**src/rtl/midi_pkg.sv**
```systemverilog
// rtl/midi_pkg.sv - shared MIDI event and allocator types
package midi_pkg;

    localparam int MIDI_NOTE_W = 7;
    localparam int MIDI_VEL_W  = 7;

    typedef enum logic [1:0] {
        NOTE_OFF = 2'b00,
        NOTE_ON  = 2'b01,
        ALL_OFF  = 2'b10,
        RSVD     = 2'b11
    } evt_op_t;

    typedef enum logic [1:0] {
        IDLE   = 2'b00,
        SCAN   = 2'b01,
        COMMIT = 2'b10
    } alloc_state_t;

endpackage

```
**src/rtl/midi_voice_allocator.sv**
```systemverilog
// rtl/midi_voice_allocator.sv - note-event to voice-slot allocator (retrigger, free, steal oldest)
module midi_voice_allocator
    import midi_pkg::*;
#(
    parameter int VOICES = 8,
    parameter int AGE_W  = $clog2(VOICES)
) (
    input  logic                                    clock,
    input  logic                                    reset,
    input  logic                                    evt_valid,
    output logic                                    evt_ready,
    input  logic [1:0]                              evt_op,
    input  logic [MIDI_NOTE_W-1:0]                  evt_note,
    input  logic [MIDI_VEL_W-1:0]                   evt_vel,
    output logic [VOICES-1:0]                       voice_active,
    output logic [VOICES-1:0][MIDI_NOTE_W-1:0]      voice_note,
    output logic [VOICES-1:0][MIDI_VEL_W-1:0]       voice_vel,
    output logic [VOICES-1:0]                       voice_load,
    output logic [VOICES-1:0]                       voice_release,
    output logic                                    voice_steal
);

    localparam logic [AGE_W-1:0] LAST_IDX = AGE_W'(VOICES - 1);

    alloc_state_t                   state;
    evt_op_t                        ev_op;
    logic [MIDI_NOTE_W-1:0]         ev_note;
    logic [MIDI_VEL_W-1:0]          ev_vel;
    logic [VOICES-1:0][AGE_W-1:0]   age;

    logic [AGE_W-1:0]               scan_idx;
    logic                           match_ok;
    logic [AGE_W-1:0]               match_idx;
    logic                           free_ok;
    logic [AGE_W-1:0]               free_idx;
    logic                           old_ok;
    logic [AGE_W-1:0]               old_idx;
    logic [AGE_W-1:0]               old_age;

    logic [AGE_W-1:0]               tgt;
    logic                           tgt_stolen;

    assign evt_ready = (state == IDLE);

    // Priority: retrigger the same note, else a free slot, else the oldest active one.
    always_comb begin
        tgt        = old_idx;
        tgt_stolen = 1'b0;
        if (match_ok) begin
            tgt = match_idx;
        end else if (free_ok) begin
            tgt = free_idx;
        end else begin
            tgt_stolen = 1'b1;
        end
    end

    always_ff @(posedge clock or posedge reset) begin
        if (reset) begin
            state         <= IDLE;
            ev_op         <= NOTE_OFF;
            ev_note       <= '0;
            ev_vel        <= '0;
            age           <= '0;
            scan_idx      <= '0;
            match_ok      <= 1'b0;
            match_idx     <= '0;
            free_ok       <= 1'b0;
            free_idx      <= '0;
            old_ok        <= 1'b0;
            old_idx       <= '0;
            old_age       <= '0;
            voice_active  <= '0;
            voice_note    <= '0;
            voice_vel     <= '0;
            voice_load    <= '0;
            voice_release <= '0;
            voice_steal   <= 1'b0;
        end else begin
            voice_load    <= '0;
            voice_release <= '0;
            voice_steal   <= 1'b0;
            case (state)
                IDLE: begin
                    if (evt_valid) begin
                        // A note-on with zero velocity is a note-off in MIDI running-status practice.
                        if (evt_op_t'(evt_op) == NOTE_ON && evt_vel == '0) begin
                            ev_op <= NOTE_OFF;
                        end else begin
                            ev_op <= evt_op_t'(evt_op);
                        end
                        ev_note  <= evt_note;
                        ev_vel   <= evt_vel;
                        scan_idx <= '0;
                        match_ok <= 1'b0;
                        free_ok  <= 1'b0;
                        old_ok   <= 1'b0;
                        state    <= SCAN;
                    end
                end
                SCAN: begin
                    if (voice_active[scan_idx] && voice_note[scan_idx] == ev_note && !match_ok) begin
                        match_ok  <= 1'b1;
                        match_idx <= scan_idx;
                    end
                    if (!voice_active[scan_idx] && !free_ok) begin
                        free_ok  <= 1'b1;
                        free_idx <= scan_idx;
                    end
                    // Strict compare keeps the lowest index on equal ages.
                    if (voice_active[scan_idx] && (!old_ok || age[scan_idx] > old_age)) begin
                        old_ok  <= 1'b1;
                        old_idx <= scan_idx;
                        old_age <= age[scan_idx];
                    end
                    if (scan_idx == LAST_IDX) begin
                        state <= COMMIT;
                    end else begin
                        scan_idx <= scan_idx + 1'b1;
                    end
                end
                COMMIT: begin
                    case (ev_op)
                        NOTE_ON: begin
                            for (int i = 0; i < VOICES; i++) begin
                                if (AGE_W'(i) == tgt) begin
                                    age[i] <= '0;
                                end else if (voice_active[i] && age[i] != LAST_IDX) begin
                                    age[i] <= age[i] + 1'b1;
                                end
                            end
                            voice_active[tgt] <= 1'b1;
                            voice_note[tgt]   <= ev_note;
                            voice_vel[tgt]    <= ev_vel;
                            voice_load[tgt]   <= 1'b1;
                            voice_steal       <= tgt_stolen;
                        end
                        NOTE_OFF: begin
                            if (match_ok) begin
                                voice_active[match_idx]  <= 1'b0;
                                voice_release[match_idx] <= 1'b1;
                            end
                        end
                        ALL_OFF: begin
                            voice_release <= voice_active;
                            voice_active  <= '0;
                        end
                        default: begin
                        end
                    endcase
                    state <= IDLE;
                end
                default: state <= IDLE;
            endcase
        end
    end

endmodule

```
**config.mk**
```make
export PLATFORM = ihp-sg13g2
export DESIGN_NAME = midi_voice_allocator
export DESIGN_NICKNAME = d
export VERILOG_FILES = /design/src/rtl/midi_pkg.sv /design/src/rtl/midi_voice_allocator.sv
export SDC_FILE = /design/constraint.sdc
export NUM_CORES = 1
export LEC_CHECK = 0
export BUFFER_PORTS_ARGS = -buffer_cell sg13g2_buf_2
export CAP_MARGIN = 20
export CORE_MARGIN = 17
export CORE_UTILIZATION = 51
export CTS_CLUSTER_DIAMETER = 150
export DETAILED_ROUTE_END_ITERATION = 6
export PLACE_DENSITY = 0.78
export SLEW_MARGIN = 20
export SYNTH_ARGS = -nofsm -noshare
export SYNTH_HDL_FRONTEND = slang
export SYNTH_SLANG_ARGS = --single-unit
export TNS_END_PERCENT = 1
```
**constraint.sdc**
```tcl
create_clock -name clock -period 4.7 [get_ports clock]
set_clock_uncertainty 0.1 [all_clocks]
set_input_delay 0.94 -clock clock [delete_from_list [all_inputs] [get_ports clock]]
set_output_delay 0.94 -clock clock [all_outputs]
set_load 0.005 [all_outputs]
```
; ---- Word-level counts from Yosys, hierarchy flattened
; Cells that the tools add are included.
[word_totals]
n_memories = 0
output_inout_bits = 138
latch_bits = 0
ramBits = 0
wordCells = 197
register_bits = 197
inputBits = 19
mem_bits_ro = 0
[classes]
n_shift = 0
div = 0
multipliers = 0
n_bitwise = 3
mux = 57
n_reduce_logical = 53
n_eq_ne = 29
order_cmp = 6
n_addsub = 9
[op_table]
columns = operator, n
row1 = bitwise mux 56 bit, 2
row2 = two-way mux 3 bit, 21
row3 = two-way mux 8 bit, 5
row4 = AND reduction 3 bit, 13
row5 = "adder 3 x 1 -> 3 bit, second input constant", 9
row6 = "!= test 3 bit, second input constant", 8
row7 = one-hot mux 8 bit (3 select lines), 1
row8 = binary-select mux 7 bit (select 3 bit), 1
row9 = demux 7 bit (select 3 bit), 1
row10 = nonzero test 2 bit, 9
row11 = one-hot mux 8 bit (2 select lines), 1
row12 = logical AND 1 bit, 15
row13 = two-way mux 7 bit, 2
row14 = "!= test 2 bit, second input constant", 7
row15 = "== test 3 bit, first input constant", 4
row16 = "< comparator 3 x 4 -> 1 bit, second input constant", 3
row17 = AND reduction 2 bit, 6
row18 = two-way mux 1 bit, 11
row19 = binary-select mux 3 bit (select 3 bit), 1
row20 = AND 8 bit, 1
row21 = NOT 8 bit, 1
row22 = bitwise OR 8 bit, 1
row23 = == test 7 bit, 1
row24 = zero test 7 bit, 1
row25 = other kinds (18), 32

; ---- Depth between registers and ports, before layout
[logic_depth]
ltp_word = 8
mapped_depth = 10
ltp_nobuf = 6

; ---- Worst setup path before layout
; No wires, ideal clock.
[synth_path]
path_type = input to register
start = input evt_valid
end = register ev_note[5]
path_buffers = 1
stages = 3
setup_time_ps = 122
setup_slack_ps = 3108
arrival_ps = 1370
required_time_ps = 4478
cell_sequence = nand2_1 -> buf_1 -> mux2_1
[synth_via]
elab_chain_len = 1
[synth_rtl]
columns = element, line
row1 = "start, declared", midi_voice_allocator.sv:10  ; input logic evt_valid,
row2 = AND reduction 2 bit (no source line), -
row3 = "end signal, assigned", midi_voice_allocator.sv:92  ; ev_note <= evt_note;
row4 = "end, declared", midi_voice_allocator.sv:27  ; logic [MIDI_NOTE_W-1:0] ev_note;
; Every way passes these cells.
; A chain may end at the register's enable or synchronous reset.

; ---- Worst setup path after layout
[layout_path]
start = register match_ok
end = register voice_note[35] (netlist name)
[layout_via]
elab_chain_len = 6
word_cells_on_any_way = 7
classes_between = order compare (2) / mux (4) / reduce/logical (1)
[layout_rtl]
columns = element, line
row1 = "start, declared", midi_voice_allocator.sv:32  ; logic match_ok;
row2 = "start signal, assigned", midi_voice_allocator.sv:66  ; match_ok <= 1'b0;
row3 = "start signal, assigned", midi_voice_allocator.sv:95  ; match_ok <= 1'b0;
row4 = "start signal, assigned", midi_voice_allocator.sv:103  ; match_ok <= 1'b1;
row5 = two-way mux 3 bit (*), midi_voice_allocator.sv:49  ; if (match_ok) begin
row6 = < comparator 3 x 4 -> 1 bit (implied by the code) or greater-or-equal comparator 3 x 1 -> 1 bit (tied branches), midi_voice_allocator.sv:133  ; voice_note[tgt] <= ev_note;
row7 = logical AND 1 bit (implied by the code), midi_voice_allocator.sv:133
row8 = two-way mux 7 bit (implied by the code), midi_voice_allocator.sv:133
row9 = demux 7 bit (select 3 bit) (*), midi_voice_allocator.sv:133
row10 = bitwise mux 56 bit (*), midi_voice_allocator.sv:133
row11 = "end signal, assigned by index", midi_voice_allocator.sv:133
row12 = "end, declared", midi_voice_allocator.sv:16  ; output logic [VOICES-1:0][MIDI_NOTE_W-1:0] voice_note,
; Mark *: on every way between the ends. The rest lies on a longest branch, timed or not.

==> impl_results.md <==
* Status: finished with violations
* Failing checks: fanout limit
* H-Tree Depth at 5
* Via density at 6.558
* Hold_buf cts at 0
* Register area at 0.009651 mm²
* Synth Flop Type: dfrbpq_1
* Most used cell, CP: buf_1
* Worst-path fanout max at 6
* Final core occ at 0.6121
* Crit path depth at 9
* Number of core rows at 46
* Fmax at 451.2 MHz
* CTS tree: done
* Maximum vdd drop at 5.472 mV
* Post-synthesis average cell area at 24.28 µm²
* Number of global-route vias before repair at 6510
* Area growth from synthesis to layout at 15.94%
* Slew HR at 0.8069
* Wire length on Metal4 at 679 µm
* Most frequent cells in the layout: 197 x dfrbpq_1, 156 x buf_2, 153 x mux2_1
* Clk Latency, worst-skew pair at 370 ps
* Max-slew violations at 0
* R2R cell count at 9
* Hold crit path type: flop to flop
* Yosys Warn Count at 1
* Max-cap violations at 0
* Share of cells above drive strength 1 at 0.2415
* First-pass GRT wire length at 49590 µm
* Total grt overflow at 0
* Fin Setup TNS at 0 ps
* Top cell type's share of synthesized area at 0.5872
* DRT Wirelength at 32920 µm
* Final setup viols at 0
* Clock slew at reported path FFs at 30 ps
* Die span in y at 213.5 µm
* GRT Total Usage at 0.09719
* Slew @ Worst Pin at 484.2 ps
* CP required at 4860 ps
* Lkg Pwr at 907.7 nW
* Die Span X at 213.5 µm
* CP Class: flop to flop
* DR WL Metal3 at 15240 µm
* Layout Cells excl Fill at 915
* Initial Utilization at 0.5280
* Fin area at 0.01906 mm²
* RSZ-0062 raised after global routing: no
* Multi-input logic area at 0.005701 mm²
* Max-fanout violation count at 1
* Slowest stage cell, crit path: nor2_1
* First DRT Iteration DRCs at 312
* Maximum root-to-sink buffer count at 3
* Critical-path cell list: buf_1, inv_1, mux2_2, nand2_1, nor2_1, buf_1, buf_1, buf_1, mux2_1
* Root Driver: buf_8
* Placed instance count at 861
* Resized Gates After CTS at 0
* CTS Buf Count at 49
* WHS Path Cells at 2
* Pin count of the biggest net entering global routing at 17
* Area contributors post-synth: dfrbpq_1 59%, mux2_1 17%, mux4_1 4.2%
* Final Hold Viols at 0
* CTS Sinks at 197
* HPWL reported at the end of detailed placement at 24920 µm
* IO buf count at 156
* Initial antenna violation count at 0
* CP bufs+invs at 5
* Tap cells at 0
* Synthesized Nets at 696
* Biggest area consumer among synthesized cells: dfrbpq_1
* ANT cells at 0
* Power Dens Cells at 266.3 mW/mm²
* Sequential fraction of the synthesis area at 0.5872
* DR pass1 iterations at 4
* Critical path launch point type: flop
* Min cycle time layout at 2216 ps
* Synth Instances at 677
* Synthesized flop and latch total at 197
* Worst path arrival time at 2370 ps
* DRC errors left at 0
* Total number of vias at 6001
* Crit path largest cell delay at 310 ps
* Largest delay share family, worst path: buffers and inverters
* WL Metal2 at 16980 µm
* Placer Congestion at 0.5727
* I/O Pins at 157
* Most common cell after layout, fill and taps aside: dfrbpq_1
* Critical Path End Type: flop
* DRT antenna net count at 0
* Post-Place Cell Area at 0.01753 mm²
* Routed len/inst at 35.98 µm
* Core Box Area at 0.03113 mm²
* Die Area at 0.04559 mm²
* Fill cells at 1440
* Final period util at 0.4716
* Post-CTS Setup Inserts at 0
* Cell variety after synth at 33
* Nets@finish at 931
* Cell Area, Synth at 0.01644 mm²
-- Yosys cell counts, drive strengths merged (6+ instances only) --
cell type / n
a21o: 12
a21oi: 46
a22oi: 10
and2: 7
buf: 56
dfrbpq: 197
inv: 27
mux2: 162
mux4: 18
nand2: 23
nand2b: 11
nand3: 11
nand4: 8
nor2: 28
nor3: 9
o21ai: 20
or2: 10
xor2: 6
-- worst register-to-register path, delay by kind of cell (launching register included) --
| kind | cells | stage delay (ps) |
|---|---|---|
| buffers and inverters | 5 | 950 |
| flip-flops | 1 | 210 |
| multiplexers | 2 | 400 |
| AND/OR/NAND/NOR | 2 | 440 |
-- kinds of logic (layout without fill, tap and decap cells) --
family | count (synthesis) | after routing | share of synthesized area
compound gates | 88 | 88 | 0.05263
simple gates | 118 | 118 | 0.06292
buf+inv | 83 | 321 | 0.06601
flops | 197 | 197 | 0.5872
xor+xnor | 11 | 11 | 0.009714
mux | 180 | 180 | 0.2216
-- sequential cells by signal (all words and copies together) (netlist names), 2 cells and up --
name,flops
voice_note,56
voice_vel,56
age,24
voice_active,8
voice_load,8
voice_release,8
ev_note,7
ev_vel,7
free_idx,3
match_idx,3
old_age,3
old_idx,3
scan_idx,3
ev_op,2
state,2
-- layer usage --
metal,global-route usage,part of all wire,vias to the layer above
Metal5,0,0.00082,-
Metal4,0.001451,0.021,8
Metal3,0.1609,0.46,115
Metal2,0.2339,0.52,2840
Metal1,-,-,3038
-- area by class of cell --
cell class | instances | share of cell area
inverters | 27 | 0.007807
clock inverters | 5 | 0.001428
clock buffers | 49 | 0.07893
multi-input cells | 397 | 0.2992
flip-flops and latches | 197 | 0.5064
repair buffers | 240 | 0.1063
-- power by group --
| group | total (W) | internal, W | switching [W] |
|---|---|---|---|
| clock | 0.00151 | 0.00101 | 0.000498 |
| combinational | 0.000851 | 0.000477 | 0.000374 |
| sequential | 0.00271 | 0.00256 | 0.000148 |
| total | 0.00507 | 0.00405 | 0.00102 |
-- worst paths after layout --
check | startpoint | end | slack [ps]
max reg2reg | match_ok | voice_note[35] | 2480
min reg2reg | old_age[0] | old_age[0] | 180
min | old_age[0] | old_age[0] | 180
max | match_ok | voice_note[35] | 2480
min in group asynchronous | reset | voice_note[21] | 950
max in group asynchronous | reset | voice_release[2] | 2690
-- through the flow --
stage | power (W) | hold WS (ps) | setup slack, ps
after floorplan | 0.003409 | 162.6 | 111.7
after global placement | 0.003563 | 176.8 | 2353
after detailed placement | 0.003573 | 183.9 | 2308
after CTS | 0.005081 | 191.8 | 2460
after global routing | 0.005239 | 202.8 | 2342
final | 0.005075 | 185.0 | 2484
Note: power is estimated with default switching activity, not from simulation.
